## src/rtl/dec_8b10b_pkg.sv

```systemverilog
// Shared constants, disparity classes and the sub-block disparity helper
// for the 8b/10b receive decoder.
package dec_8b10b_pkg;

  localparam int A_IDX = 0;
  localparam int B_IDX = 1;
  localparam int C_IDX = 2;
  localparam int D_IDX = 3;
  localparam int E_IDX = 4;
  localparam int I_IDX = 5;
  localparam int F_IDX = 6;
  localparam int G_IDX = 7;
  localparam int H_IDX = 8;
  localparam int J_IDX = 9;

  localparam logic [7:0] K28_5     = 8'hBC;
  localparam logic [9:0] K28_5_RDN = 10'h17C;
  localparam logic [9:0] K28_5_RDP = 10'h283;

  // NEU keeps RD; SETP/SETN are neutral blocks that still force RD
  typedef enum logic [2:0] {
    DISP_NEU,
    DISP_POS,
    DISP_NEG,
    DISP_SETP,
    DISP_SETN
  } disp_e;

  // sb is {a,b,c,d,e,i} for 6b, or {2'b00,f,g,h,j} for 4b
  function automatic disp_e sb_disp(
    input logic [5:0] sb,
    input logic       is6
  );
    int    w;
    int    mid;
    disp_e r;
    w   = is6 ? $countones(sb) : $countones(sb[3:0]);
    mid = is6 ? 3 : 2;
    r   = DISP_NEU;
    if (w > mid) begin
      r = DISP_POS;
    end else if (w < mid) begin
      r = DISP_NEG;
    end else if (is6) begin
      if (sb == 6'b000111) r = DISP_SETP;
      if (sb == 6'b111000) r = DISP_SETN;
    end else begin
      if (sb[3:0] == 4'b0011) r = DISP_SETP;
      if (sb[3:0] == 4'b1100) r = DISP_SETN;
    end
    return r;
  endfunction

endpackage

```

## src/rtl/dec_8b10b_rd.sv

```systemverilog
// Combinational running-disparity step and rderr for one 10b symbol.
// Ports: rd_in, code6 {abcdei}, code4 {fghj} in; rd_out, rderr out. Only built with DEC8B10B_RDCHECK_EN.
`ifdef DEC8B10B_RDCHECK_EN
module dec_8b10b_rd (
  input  logic       rd_in,
  input  logic [5:0] code6,
  input  logic [3:0] code4,
  output logic       rd_out,
  output logic       rderr
);
  import dec_8b10b_pkg::*;

  disp_e d6;
  disp_e d4;
  logic  rd_mid;
  logic  e6;
  logic  e4;

  always_comb begin
    d6     = sb_disp(code6, 1'b1);
    d4     = sb_disp({2'b00, code4}, 1'b0);
    rd_mid = rd_in;
    rd_out = rd_in;
    unique case (d6)
      DISP_POS, DISP_SETP: rd_mid = 1'b1;
      DISP_NEG, DISP_SETN: rd_mid = 1'b0;
      default:             rd_mid = rd_in;
    endcase
    unique case (d4)
      DISP_POS, DISP_SETP: rd_out = 1'b1;
      DISP_NEG, DISP_SETN: rd_out = 1'b0;
      default:             rd_out = rd_mid;
    endcase
    e6    = ((d6 == DISP_POS) && rd_in) ||
            ((d6 == DISP_NEG) && !rd_in);
    e4    = ((d4 == DISP_POS) && rd_mid) ||
            ((d4 == DISP_NEG) && !rd_mid);
    rderr = e6 | e4;
  end

endmodule
`endif

```

## src/rtl/dec_8b10b.sv

```systemverilog
// Registered 8b/10b decoder: datain (10b symbol), ena, RBYTECLK, RESET in;
// dataout, kout, kerr, rderr, rdout out. RD checking needs DEC8B10B_RDCHECK_EN.
module dec_8b10b (
  input  logic       RBYTECLK,
  input  logic       RESET,
  input  logic       ena,
  input  logic [9:0] datain,
  output logic [7:0] dataout,
  output logic       kout,
  output logic       kerr,
  output logic       rderr,
  output logic       rdout
);
  import dec_8b10b_pkg::*;

  logic [5:0] c6;
  logic [3:0] c4;
  logic [3:0] c4x;
  logic [4:0] d5;
  logic [2:0] d3;
  logic       v6;
  logic       v4;

  assign c6 = {datain[A_IDX], datain[B_IDX], datain[C_IDX],
               datain[D_IDX], datain[E_IDX], datain[I_IDX]};
  assign c4 = {datain[F_IDX], datain[G_IDX],
               datain[H_IDX], datain[J_IDX]};

  // K28 in its RD+ form carries the complement of the table 4b code
  assign c4x = (c6 == 6'b110000) ? ~c4 : c4;

  always_comb begin
    d5 = 5'd0;
    v6 = 1'b1;
    unique case (c6)
      6'b100111, 6'b011000: d5 = 5'd0;
      6'b011101, 6'b100010: d5 = 5'd1;
      6'b101101, 6'b010010: d5 = 5'd2;
      6'b110001:            d5 = 5'd3;
      6'b110101, 6'b001010: d5 = 5'd4;
      6'b101001:            d5 = 5'd5;
      6'b011001:            d5 = 5'd6;
      6'b111000, 6'b000111: d5 = 5'd7;
      6'b111001, 6'b000110: d5 = 5'd8;
      6'b100101:            d5 = 5'd9;
      6'b010101:            d5 = 5'd10;
      6'b110100:            d5 = 5'd11;
      6'b001101:            d5 = 5'd12;
      6'b101100:            d5 = 5'd13;
      6'b011100:            d5 = 5'd14;
      6'b010111, 6'b101000: d5 = 5'd15;
      6'b011011, 6'b100100: d5 = 5'd16;
      6'b100011:            d5 = 5'd17;
      6'b010011:            d5 = 5'd18;
      6'b110010:            d5 = 5'd19;
      6'b001011:            d5 = 5'd20;
      6'b101010:            d5 = 5'd21;
      6'b011010:            d5 = 5'd22;
      6'b111010, 6'b000101: d5 = 5'd23;
      6'b110011, 6'b001100: d5 = 5'd24;
      6'b100110:            d5 = 5'd25;
      6'b010110:            d5 = 5'd26;
      6'b110110, 6'b001001: d5 = 5'd27;
      6'b001110:            d5 = 5'd28;
      6'b101110, 6'b010001: d5 = 5'd29;
      6'b011110, 6'b100001: d5 = 5'd30;
      6'b101011, 6'b010100: d5 = 5'd31;
      6'b001111, 6'b110000: d5 = 5'd28;
      default: begin
        d5 = {c6[5], c6[4], c6[3], c6[2], c6[1]};
        v6 = 1'b0;
      end
    endcase
  end

  always_comb begin
    d3 = 3'd0;
    v4 = 1'b1;
    unique case (c4x)
      4'b1011, 4'b0100: d3 = 3'd0;
      4'b1001:          d3 = 3'd1;
      4'b0101:          d3 = 3'd2;
      4'b1100, 4'b0011: d3 = 3'd3;
      4'b1101, 4'b0010: d3 = 3'd4;
      4'b1010:          d3 = 3'd5;
      4'b0110:          d3 = 3'd6;
      4'b1110, 4'b0001,
      4'b0111, 4'b1000: d3 = 3'd7;
      default: begin
        d3 = c4x[2:0];
        v4 = 1'b0;
      end
    endcase
  end

  logic k28_6;
  logic kx7p_6;
  logic kx7n_6;
  logic p7;
  logic a7p;
  logic a7n;
  logic a7p_ok;
  logic a7n_ok;
  logic run_err;
  logic k_hit;
  logic bad;

  assign k28_6  = c6 inside {6'b001111, 6'b110000};
  assign kx7p_6 = c6 inside {6'b000101, 6'b001001,
                             6'b010001, 6'b100001};
  assign kx7n_6 = c6 inside {6'b111010, 6'b110110,
                             6'b101110, 6'b011110};
  assign p7     = c4 inside {4'b1110, 4'b0001};
  assign a7p    = (c4 == 4'b0111);
  assign a7n    = (c4 == 4'b1000);

  // alternate x.7 only where primary would make a run of five
  assign a7p_ok = (c6 inside {6'b100011, 6'b010011, 6'b001011})
                | kx7p_6 | (c6 == 6'b110000);
  assign a7n_ok = (c6 inside {6'b110100, 6'b101100, 6'b011100})
                | kx7n_6 | (c6 == 6'b001111);

  // D.7 forms must not run on into a 4b group opening with d/e/i
  assign run_err = ((c6 == 6'b000111) && (c4[3:2] == 2'b11)) ||
                   ((c6 == 6'b111000) && (c4[3:2] == 2'b00));

  assign bad = !v6 | !v4 | run_err
             | (a7p & !a7p_ok) | (a7n & !a7n_ok)
             | (k28_6 & p7);

  assign k_hit = k28_6 | (kx7p_6 & a7p) | (kx7n_6 & a7n);

  logic [7:0] dataout_q, dataout_d;
  logic       kout_q, kout_d;
  logic       kerr_q, kerr_d;

  always_comb begin
    dataout_d = dataout_q;
    kout_d    = kout_q;
    kerr_d    = kerr_q;
    if (ena) begin
      dataout_d = {d3, d5};
      kout_d    = k_hit & !bad;
      kerr_d    = bad;
    end
  end

  always_ff @(posedge RBYTECLK) begin
    if (RESET) begin
      dataout_q <= 8'h00;
      kout_q    <= 1'b0;
      kerr_q    <= 1'b0;
    end else begin
      dataout_q <= dataout_d;
      kout_q    <= kout_d;
      kerr_q    <= kerr_d;
    end
  end

  assign dataout = dataout_q;
  assign kout    = kout_q;
  assign kerr    = kerr_q;

`ifdef DEC8B10B_RDCHECK_EN
  logic rd_q, rd_d;
  logic rderr_q, rderr_d;
  logic rd_nxt;
  logic rderr_nxt;

  dec_8b10b_rd u_rd (
    .rd_in  (rd_q),
    .code6  (c6),
    .code4  (c4),
    .rd_out (rd_nxt),
    .rderr  (rderr_nxt)
  );

  always_comb begin
    rd_d    = rd_q;
    rderr_d = rderr_q;
    if (ena) begin
      rd_d    = rd_nxt;
      rderr_d = rderr_nxt;
    end
  end

  always_ff @(posedge RBYTECLK) begin
    if (RESET) begin
      rd_q    <= 1'b0;
      rderr_q <= 1'b0;
    end else begin
      rd_q    <= rd_d;
      rderr_q <= rderr_d;
    end
  end

  assign rdout = rd_q;
  assign rderr = rderr_q;
`else
  assign rdout = 1'b0;
  assign rderr = 1'b0;
`endif

endmodule

```

## config.mk

```make
export PLATFORM = asap7
export DESIGN_NAME = dec_8b10b
export DESIGN_NICKNAME = d
export VERILOG_FILES = /design/src/rtl/dec_8b10b_pkg.sv /design/src/rtl/dec_8b10b_rd.sv /design/src/rtl/dec_8b10b.sv
export SDC_FILE = /design/constraint.sdc
export NUM_CORES = 1
export LEC_CHECK = 0
export BUFFER_PORTS_ARGS = -buffer_cell BUFx2_ASAP7_75t_R
export CORE_UTILIZATION = 52
export CORNER = BC
export CTS_CLUSTER_DIAMETER = 25
export DETAILED_ROUTE_END_ITERATION = 6
export MAX_ROUTING_LAYER = M5
export PLACE_DENSITY = 0.74
export SYNTH_ARGS = -nofsm -noshare
export SYNTH_HDL_FRONTEND = slang
export SYNTH_SLANG_ARGS = --single-unit
```

## constraint.sdc

```tcl
# times in ps, capacitances in fF
create_clock -name RBYTECLK -period 320 [get_ports RBYTECLK]
set_input_delay 96 -clock RBYTECLK [delete_from_list [all_inputs] [get_ports RBYTECLK]]
set_output_delay 96 -clock RBYTECLK [all_outputs]
set_load 1 [all_outputs]
```

; ---- Word level (Yosys, flattened, before mapping)
; Cells that the tools add are included.
; Widths: inputs -> output; s select.
[totals]
latch_bits = 0
rom_bits = 0
regBits = 10
n_memories = 0
inputBits = 13
elab_cells = 129
ram_bits = 0
[classes]
n_shift = 0
add_sub_neg = 0
eq_ne = 67
n_reduce_logical = 36
mux = 5
mul = 0
magnitude_cmp = 0
bitwise_logic = 18
div = 0
[ops]
columns = cell, count
row1 = $pmux 5 s32, 1
row2 = $eq 6x6->1 const B, 24
row3 = $eq 6x5->1 const B, 14
row4 = $reduce_or 48->1, 1
row5 = $eq 6x4->1 const B, 7
row6 = $eq 4x4->1 const B, 9
row7 = $reduce_or 2->1, 17
row8 = $pmux 3 s8, 1
row9 = $eq 4x3->1 const B, 5
row10 = $eq 6x3->1 const B, 3
row11 = $reduce_or 14->1, 1
row12 = $or 1x1->1, 11
row13 = $eq 4x1->1 const B, 2
row14 = $eq 4x2->1 const B, 2
row15 = $reduce_bool 4->1, 2
row16 = $and 1x1->1, 6
row17 = $reduce_bool 3->1, 2
row18 = $logic_not 1->1, 5
row19 = $mux 4, 1
row20 = $not 4->4, 1
row21 = $reduce_bool 2->1, 2
row22 = $reduce_or 4->1, 1
row23 = $reduce_or 3->1, 1
row24 = $eq 2x2->1 const B, 1
row25 = 4 further kinds, 6

; ---- Depth between registers and ports, before layout
; Gate-level depths: netlist of the first run.
[depth]
depth_word = 13
mapped_depth = 8

; ---- Worst setup path after synthesis of the first run
; No wires, ideal clock.
[synth_timing]
kind = input port to flip-flop
startpoint = in datain[0]
endpoint = reg kerr_q, in the netlist kerr
stages = 7
t_arrival_ps = 251.9
slack_ps = 58.0
cell_sequence = BUFx3 > INVx1 > OA211x2 > OR3x1 > AO21x2 > OR4x1 > OA211x2
[synth_via]
elab_chain_cells = 11
elab_cells_between_ends = 91
[synth_rtl]
columns = element, line_no
row1 = start: declaration, dec_8b10b.sv:7  ; input logic [9:0] datain,
row2 = $eq 6x6->1, n/a
row3 = $mux 4, dec_8b10b.sv:30  ; assign c4x = (c6 == 6'b110000) ? ~c4 : c4;
row4 = "$eq 4x4->1, or another cell as far along", dec_8b10b.sv:79  ; unique case (c4x)
row5 = $reduce_or 14->1 (no source line), n/a
row6 = $mux 1, dec_8b10b.sv:79
row7 = $logic_not 1->1, dec_8b10b.sv:127  ; assign bad = !v6 | !v4 | run_err
row8 = $or 1x1->1 (2 in series), dec_8b10b.sv:127
row9 = $or 1x1->1 (2 in series), dec_8b10b.sv:128  ; | (a7p & !a7p_ok) | (a7n & !a7n_ok)
row10 = $or 1x1->1 (*), dec_8b10b.sv:129  ; | (k28_6 & p7);
row11 = end signal: assignment, dec_8b10b.sv:156  ; kerr_q <= kerr_d;
row12 = end: declaration, dec_8b10b.sv:135  ; logic kerr_q, kerr_d;
; Mark *: on every way between the ends. The rest lies on a longest branch, timed or not.
; A chain may end at the register's enable or synchronous reset.

; ---- Worst setup path after layout of the first run
[layout_timing]
startpoint = in datain[2]
endpoint = reg dataout_q[3], in the netlist dataout[3]
[layout_via]
elab_chain_cells = 3
elab_cells_between_ends = 64
[layout_rtl]
columns = element, line_no
row1 = "$eq 6x4->1, or another cell as far along", dec_8b10b.sv:35  ; unique case (c6)
row2 = "$reduce_or 3->1 (no source line), or another cell as far along", n/a
row3 = $pmux 5 s32 (*), dec_8b10b.sv:35
row4 = end signal: assignment, dec_8b10b.sv:154  ; dataout_q <= dataout_d;
row5 = end: declaration, dec_8b10b.sv:133  ; logic [7:0] dataout_q, dataout_d;
; Marked as above.

==> metrics.yaml, run 1 <==
logic_synthesis:
  postSynth.asyncResetShare: 0
  yosysWarningCount: 1
  syn_area_per_cell_sq_um: 0.104
  synth_common_cells: "INVx1 (23), BUFx2 (22), NAND2x1 (20), AO21x1 (19), OR3x1 (16)"
  yosysUniqueCellTypes: 34
  synth_seq_cells: 10
  synth_most_common_cell: "INVx1"
  syn_area_sq_um: 25.8
  yosysTopAreaCell: "DFFHQNx1"
  synth_flop_cell: "DFFHQNx1"
  syn_inst: 249
  yosys.area.top_type_share: 0.113
  ys_seq_area_frac: 0.113
  synth.area.top_cells: "DFFHQNx1 (11%), NAND2x1 (6.8%), AO21x1 (6.4%)"
grt:
  grt_max_degree: 20
  grt_pass1_wl_microns: 877
  grt_use_total: 0.107
  grt_pass1_vias: 2016
  globalRouteOverflowTotal: 0
drt:
  route.detailed.drc: 0
  vias_per_cell: 7.48
  wl_per_cell_microns: 1.74
  vias: 2303
  ant_nets: 0
  first_pass_iters: 3
  drtIter0Drc: 77
  drt_wl_total_microns: 535
die:
  die_h_microns: 9.04
  core-area_sq_um: 47.0
  rows: 25
  die_area_sq_um: 81.8
  io_pins: 25
  initial_utilization: 0.549
  die_w_microns: 9.04
clock_network:
  cts_resized: 0
  h-tree-depth: 1
  root_buffer: "BUFx2"
  clkLatencyLatePin_ps: 30
  cts_buffer_depth: 2
  clock_sinks: 10
  clk_pin_slew_worst_paths_ps: 15
  ctsHoldBuffers: 0
  postCtsSetupBuffers: 0
  cts_tree: "done"
  cts_buffers: 3
timing:
  fin_skew_ps: 0
  hold_violations: 0
  finalSetupTns_ps: 0
  max_freq_ghz: 3.83
  drv_slew: 0
  period_minus_slack_ps: 261
  maxSlewHeadroom: 0.817
  rsz0062_at_grt: "no"
  setup_violations: 0
  fin_crit_sh: 0.815
  tightest_slew_ps: 58.6
critical_path:
  end_kind: "register"
  r2r-start: "dataout[3]"
  max_stage_delay_ps: 33
  r2r_slack_ps: 241
  crit_start: "datain[2]"
  r2r_end: "dataout[3]"
  crit_fanout: 18
  start_kind: "input pin"
  path_class: "input pin to register"
  slowest_stage: "BUFx3"
  r2r_cells: 2
  critPathArrivalTime_ps: 289
  crit_path_end: "dataout[3]"
  required_ps: 348
  critPathMostFrequentCell: "OA211x2"
  crit_chain: "BUFx2 -> BUFx3 -> INVx2 -> NAND2x1 -> OR3x1 -> OA211x2 -> AO32x1 -> OA211x2"
job:
  drv_cap: 0
layout:
  nFillCells: 283
  synthToLayoutAreaGrowth_pct: 8.03
  drive_gt1_frac: 0.310
  antenna_cells: 0
  nets: 272
min_path:
  hold_class: "register to register"
placement:
  routabilityCongestion: 0.527
  port_buffers: 22
  dp_hpwl_microns: 401
pwr:
  switching_power_w: 0.0000726
  internal_power_w: 0.000118
  switching_share: 0.382
  combPwrFrac: 0.518
  sequentialPowerShare: 0.284
  clkPwrFrac: 0.198
  power_w: 0.000190
  power_density_nw_per_um2: 6830
  peakVddDrop_mv: 1.32
  p_leak_nw: 16.9
run_status:
  outcome: "finished clean"
[power by group through the flow]
stage	clock, W	combinational [W]	sequential, W
finish	0.0000376	0.0000985	0.0000540
detailed placement	0	0.0000980	0.0000556
CTS	0.0000376	0.0000981	0.0000541
floorplan	0	0.0000856	0.0000553
global route	0.0000392	0.000103	0.0000542
global placement	0	0.0000976	0.0000555
[layer usage]
layer  up-vias  routed length, microns  global-route usage
M7           -                       0                   -
M6           0                       0                   -
M5           0                       8              0.0142
M4           9                      66              0.0146
M3         189                     256               0.157
M2        1179                     204               0.210
M1         926                       -                   -
[kinds of logic (layout without fill, tap and decap cells)]
group,count (synthesis),in the layout,synth area share
AOI/OAI and AO/OA,80,80,0.357
xor gates and xnor gates,8,8,0.0497
buffers and inverters,53,61,0.134
DFF,10,10,0.113
other,1,2,0.00170
and+or+nand+nor,97,97,0.344
[cells in the final DEF, fill, tap and decap left out, types with 12 or more instances in the layout]
cell      n
INVx1    23
NAND2x1  20
NOR2x1   12
AND3x1   13
OR3x1    16
OA211x2  13
AND4x1   12
AO21x1   19
BUFx2    25
[flip-flops by register name (all words and copies together) (netlist names)]
| signal | count |
|---|---|
| dataout | 8 |
| kerr | 1 |
| kout | 1 |
[critical path: cells and delay by family]
kind                   cells  cell delay [ps]
AO/OA/AOI/OAI              3               68
buffers and inverters      3               85
AND/OR/NAND/NOR            2               33
[how the worst min path moves through the flow]
stage | start | endpoint | slack [ps] | depth (start not counted)
after floorplan | dataout[4] | dataout[4] | 39 | 1
after global placement | dataout[4] | dataout[4] | 41 | 1
after detailed placement | dataout[4] | dataout[4] | 42 | 1
after CTS | dataout[4] | dataout[4] | 42 | 1
after global routing | dataout[4] | dataout[4] | 42 | 1
final | dataout[4] | dataout[4] | 41 | 1
[final cells by class]
type	count	area, sq um	share of cell area
Timing Repair Buffer	33	2.62	0.0942
Clock buffer	4	0.335	0.0120
Tie cell	2	0.0875	0.00314
Inverter	24	1.06	0.0382
Multi-Input combinational cell	185	19.4	0.695
Tap cell	50	1.46	0.0523
Sequential cell	10	2.92	0.105
[through the flow]
| step | hold WS, ps | cells | worst slack, ps | area [sq um] | utilization |
|---|---|---|---|---|---|
| global placement | 41.2 | 304 | 27.7 | 27.5 | 0.585 |
| global route | 42.5 | 308 | 55.6 | 27.9 | 0.593 |
| floorplan | 39.2 | 250 | 58.0 | 25.8 | - |
| detailed placement | 41.6 | 304 | 25.4 | 27.5 | 0.585 |
| CTS | 41.7 | 308 | 63.8 | 27.9 | 0.593 |
| finish | 41.4 | 308 | 59.2 | 27.9 | 0.593 |
No activity file was read; power rests on OpenSTA's default activity.
==> inputs of run 2 (changes only) <==
- ABC_AREA: unset -> 1
- clock period: 320 -> 255 ps (I/O delays scaled with it)
==> run 2 against run 1 <==
Against the previous run:
- first-iteration DRC count is 31% lower
- worst hold slack better by 4.2 ps
- synthesized cell count is 6.8% higher
- global-route usage is 0.37 points lower
- setup slack worse by 51 ps
- sequential power is 29% higher
- register-to-register slack worse by 68 ps
- sequential share of layout area is 2.4 points lower
- clock power is 8.5% lower
- count of clock-buffer cells in the layout is 1 lower
==> metrics.yaml, run 2 <==
pwr:
  internal_power_w: 0.000150
  peakVddDrop_mv: 1.15
  clkPwrFrac: 0.132
  p_leak_nw: 24.9
  combPwrFrac: 0.601
  switching_share: 0.424
  sequentialPowerShare: 0.267
  switching_power_w: 0.000110
  power_density_nw_per_um2: 7160
  power_w: 0.000260
layout:
  mostFrequentLayoutCell: "BUFx3"
  synthToLayoutAreaGrowth_pct: 30.2
  nets: 361
  nFillCells: 308
  antenna_cells: 0
  layout_common_cells: "BUFx3 (64), NAND2x1 (52), NOR2x1 (46), INVx1 (29), BUFx2 (23)"
  drive_gt1_frac: 0.382
  largest_register_ffs: 8
  stdcell_count: 398
min_path:
  hold_class: "register to register"
logic_synthesis:
  syn_inst: 266
  yosysWarningCount: 1
  postSynth.asyncResetShare: 0
  ys_seq_area_frac: 0.104
  yosysUniqueCellTypes: 32
  synth.area.top_cells: "NAND2x1 (17%), NOR2x1 (15%), DFFHQNx1 (10%)"
  syn_area_sq_um: 28.0
  syn_area_per_cell_sq_um: 0.105
  synth_common_cells: "NAND2x1 (53), NOR2x1 (48), INVx1 (32), AOI21x1 (15)"
  synth_seq_cells: 10
  synth_most_common_cell: "NAND2x1"
  yosys.area.top_type_share: 0.166
  yosysTopAreaCell: "NAND2x1"
  synth_flop_cell: "DFFHQNx1"
grt:
  grt_use_total: 0.103
  grt_pass1_wl_microns: 916
  globalRouteOverflowTotal: 0
  grt_pass1_vias: 2209
  grt_max_degree: 12
drt:
  route.detailed.drc: 0
  drt_wl_total_microns: 529
  ant_nets: 0
  vias_per_cell: 5.77
  vias: 2297
  drtIter0Drc: 53
  first_pass_iters: 3
  wl_per_cell_microns: 1.33
critical_path:
  critical-path-top-delay-family: "simple AND/OR/NAND/NOR gates"
  required_ps: 276
  crit_fanout: 6
  path_class: "input pin to register"
  start_kind: "input pin"
  critical_path_buf_inv_count: 3
  critPathArrivalTime_ps: 268
  slowest_stage: "BUFx2"
  end_kind: "register"
  max_stage_delay_ps: 20
  crit_chain: "BUFx2 -> NAND2x2 -> BUFx3 -> BUFx3 -> NOR2x1 -> AOI211x1 -> NAND2x1 -> NOR2x1 -> NAND2x2 -> OAI21x1 -> OAI21x1 -> AND2x4"
die:
  die_h_microns: 9.33
  rows: 26
  io_pins: 25
  die_area_sq_um: 87.1
  initial_utilization: 0.546
  die_w_microns: 9.33
  core-area_sq_um: 51.2
placement:
  pre_cts_slack_ps: -30.5
  routabilityCongestion: 0.558
  dp_cells: 394
  dp_hpwl_microns: 479
  port_buffers: 22
timing:
  setup_violations: 0
  rsz0062_at_grt: "no"
  fin_crit_sh: 0.968
  tightest_slew_ps: 72.1
  period_minus_slack_ps: 247
  drv_slew: 0
  fin_skew_ps: 0
  hold_violations: 0
  max_freq_ghz: 4.05
  setup_slack_ps: 8.12
  maxSlewHeadroom: 0.775
clock_network:
  cts_tree: "done"
  cts_buffers: 3
  ctsHoldBuffers: 0
  cts_buffer_depth: 2
  clk_pin_slew_worst_paths_ps: 13
  clock_sinks: 10
  root_buffer: "BUFx2"
  clkLatencyLatePin_ps: 29
  h-tree-depth: 1
job:
  drv_cap: 0
run_status:
  outcome: "finished clean"
==> run 2: cell types whose count changed after synthesis, sizes merged, moves of 11 or more <==
cell,before,now
AO32,11,0
BUF,29,11
INV,24,38
NAND2,20,62
NOR2,12,56
OA211,13,1
OR3,16,1
==> run 2: per-stage QoR <==
stage | util | TNS (ps) | hold slack (ps) | instance area (sq um)
after floorplan | - | -149 | 44.1 | 28.4
after global placement | 0.701 | -217 | 45.1 | 35.9
after detailed placement | 0.701 | -232 | 45.2 | 35.9
after CTS | 0.706 | 0 | 45.6 | 36.1
after global routing | 0.711 | 0 | 47.3 | 36.4
final | 0.711 | 0 | 45.6 | 36.4
==> run 2: area by class of cell <==
type / count / area (sq um) / share of cell area
Multi-Input combinational cell: 206 / 22.3 / 0.614
Clock buffer: 3 / 0.219 / 0.00601
Tie cell: 2 / 0.0875 / 0.00240
Inverter: 38 / 1.82 / 0.0501
Tap cell: 52 / 1.52 / 0.0417
Sequential cell: 10 / 2.92 / 0.0802
Timing Repair Buffer: 87 / 7.49 / 0.206
==> run 2: worst register-to-register path: cells and delay by family, from the launching register on <==
family | cells | stage delay [ps]
flip-flops | 1 | 41
AND/OR/NAND/NOR | 1 | 21
AO/OA/AOI/OAI | 1 | 17
==> run 2: metal layers <==
metal	wire length [microns]	part of all wire	GRT usage
M4	41	0.078	0.00985
M6	0	0	-
M3	266	0.50	0.172
M2	209	0.40	0.179
M7	0	0	-
M5	12	0.023	0.0176
==> run 2: power by group through the flow <==
stage | registers (W) | clock network, W | logic, W
after detailed placement | 0.0000712 | 0 | 0.000156
after floorplan | 0.0000709 | 0 | 0.000114
after global placement | 0.0000711 | 0 | 0.000154
final | 0.0000694 | 0.0000344 | 0.000156
after CTS | 0.0000694 | 0.0000345 | 0.000156
after global routing | 0.0000696 | 0.0000369 | 0.000164
==> run 2: path summary, 6_finish.rpt <==
check | from | to | slack [ps] | depth (start not counted)
worst max register to register | kout | kout | 173 | 2
worst min register to register | dataout[2] | dataout[2] | 46 | 3
worst min-delay path | dataout[2] | dataout[2] | 46 | 3
worst max-delay path | datain[1] | kout | 8 | 12
==> run 2: cells by family after synthesis <==
| kind of cell | after synthesis | synth area share |
|---|---|---|
| and+or+nand+nor | 147 | 0.531 |
| other | 1 | 0.00156 |
| AOI/OAI and AO/OA | 54 | 0.233 |
| buffers and inverters | 49 | 0.102 |
| xor gates and xnor gates | 5 | 0.0287 |
| DFF | 10 | 0.104 |
==> run 2: repair_timing <==
item / 4_1_cts / 5_1_grt
endpoints found under the setup margin: 0 / 2
setup buffers: 0 / 1
resized for setup: 0 / 6
==> inputs of run 3 (changes only) <==
- CORE_MARGIN: unset -> 2
- CORE_UTILIZATION: 52 -> 45
- PLACE_DENSITY: 0.74 -> 0.66
==> run 3 against run 2 <==
Against the previous run:
- sequential cell count is the same
- register-to-register slack is essentially flat
- via count is 1.3% lower
- count of clock-buffer cells in the layout is the same
- utilization decreased by 9.0 points
- cell area rose by 0.40%
- clock power down 3%
- routed wire length increased by 7.4%
- first-iteration DRC count is 45% lower
- fmax fell by 0.28%
- cell count up 1.3%
- critical path depth increased by 1
==> metrics.yaml, run 3 (synthesis results as in run 2) <==
layout:
  stdcell_count: 403
  final_core_util: 0.621
  synthToLayoutAreaGrowth_pct: 30.7
  antenna_cells: 0
  drive_gt1_frac: 0.386
  nets: 362
  mostFrequentLayoutCell: "BUFx3"
  layout_common_cells: "BUFx3 (67), NAND2x1 (51), NOR2x1 (46), INVx1 (29), BUFx2 (23)"
  largest_register_ffs: 8
timing:
  max_freq_ghz: 4.04
  setup_violations: 0
  fin_hold_ws_ps: 45.5
  tightest_slew_ps: 71.2
  period_minus_slack_ps: 248
  maxSlewHeadroom: 0.778
  fin_crit_sh: 0.971
  rsz0062_at_grt: "no"
  fin_skew_ps: 0
  hold_violations: 0
  drv_slew: 0
critical_path:
  path_class: "input pin to register"
  crit_fanout: 6
  r2r_slack_ps: 173
  start_kind: "input pin"
  r2r-start: "kout"
  end_kind: "register"
  r2r_end: "kout"
  critPathArrivalTime_ps: 268
  r2r_cells: 2
  required_ps: 276
drt:
  first_pass_iters: 4
  wl_m2_microns: 226
  dr_wl_m4_microns: 46
  drt_wl_total_microns: 568
  wl_per_cell_microns: 1.41
  vias_per_cell: 5.63
  drtIter0Drc: 29
  vias: 2267
  ant_nets: 0
  wl_m3_microns: 274
  route.detailed.drc: 0
die:
  die_w_microns: 11.9
  io_pins: 25
  die_h_microns: 11.9
  die_area_sq_um: 141
  core-area_sq_um: 58.8
  initial_utilization: 0.475
  rows: 28
placement:
  port_buffers: 22
  dp_hpwl_microns: 517
  dp_cells: 400
  routabilityCongestion: 0.616
grt:
  grt_pass1_wl_microns: 963
  grt_use_total: 0.0666
  globalRouteOverflowTotal: 0
  grt_max_degree: 12
  grt_pass1_vias: 2235
  gr-usage-m3: 0.106
  m2_usage: 0.119
  busiest_layer: "M2"
  grt_use_m4: 0.00689
clock_network:
  postCtsSetupBuffers: 0
  cts_tree: "done"
  cts_buffer_depth: 2
  clock_sinks: 10
  clk_pin_slew_worst_paths_ps: 12
  ctsHoldBuffers: 0
  root_buffer: "BUFx2"
  cts_buffers: 3
  cts_resized: 0
  h-tree-depth: 1
  clkLatencyLatePin_ps: 28
min_path:
  hold_class: "register to register"
  min_to: "dataout[7]"
  min_path_cells: 2
  hold_path.startpoint: "dataout[7]"
pwr:
  sequentialPowerShare: 0.268
  internal_power_w: 0.000150
  combPwrFrac: 0.604
  p_leak_nw: 25.0
  clkPwrFrac: 0.129
  switching_power_w: 0.000109
  switching_share: 0.422
  peakVddDrop_mv: 1.88
  power_density_nw_per_um2: 7090
run_status:
  outcome: "finished clean"
job:
  drv_cap: 0
## run 3: changes by cell type in the layout (fill, tap and decap cells not counted), sizes merged
cell	before	now
BUF	90	91
## run 3: power groups by stage
stage	clock network, W	logic [W]	registers (W)
global route	0.0000355	0.000164	0.0000697
finish	0.0000333	0.000156	0.0000694
global placement	0	0.000155	0.0000710
detailed placement	0	0.000156	0.0000712
CTS	0.0000341	0.000156	0.0000694
floorplan	0	0.000114	0.0000709
## run 3: metal layers
| metal | vias up | share of wire |
|---|---|---|
| M7 | - | 0 |
| M6 | 0 | 0 |
| M5 | 0 | 0.037 |
| M4 | 13 | 0.081 |
| M3 | 77 | 0.48 |
| M2 | 1165 | 0.40 |
| M1 | 1012 | - |
## run 3: how the worst max path moves through the flow
| stage | startpoint | end | cells after the start |
|---|---|---|---|
| 6_report | datain[2] | kout | 13 |
| 5_1_grt | datain[2] | kout | 13 |
| 4_1_cts | datain[3] | kout | 12 |
| 3_5_place_dp | datain[3] | kout | 12 |
| 3_3_place_gp | datain[5] | kout | 12 |
| 2_1_floorplan | datain[4] | kout | 12 |
## run 3: worst max-delay path: stages
cell	delay, ps
BUFx2	16
NOR2x2	14
NAND2x2	13
NOR2x2	16
XOR2x2	31
INVx2	12
NAND2x2	11
NOR2x2	9
NOR2x2	11
NAND2x2	11
NOR2x2	12
OAI21x1	14
AND2x4	16
## run 3: cell type report
class                   count  area, sq um
multi-input cells         206         22.4
fillers                   367         22.3
repair buffers             88         7.46
flip-flops and latches     10         2.92
inverters                  38         1.82
well taps                  56         1.63
clock buffers               3        0.219
tie cells                   2       0.0875
## run 3: per-stage QoR
stage / total power [W] / TNS [ps] / cell area, sq um / setup slack, ps
after global placement: 0.000226 / -220 / 36.1 / -28.1
final: 0.000259 / 0 / 36.5 / 7.42
after detailed placement: 0.000227 / -235 / 36.1 / -31.2
after global routing: 0.000269 / 0 / 36.5 / 0.227
after floorplan: 0.000185 / -149 / 28.4 / -24.7
after CTS: 0.000259 / 0 / 36.3 / 5.12
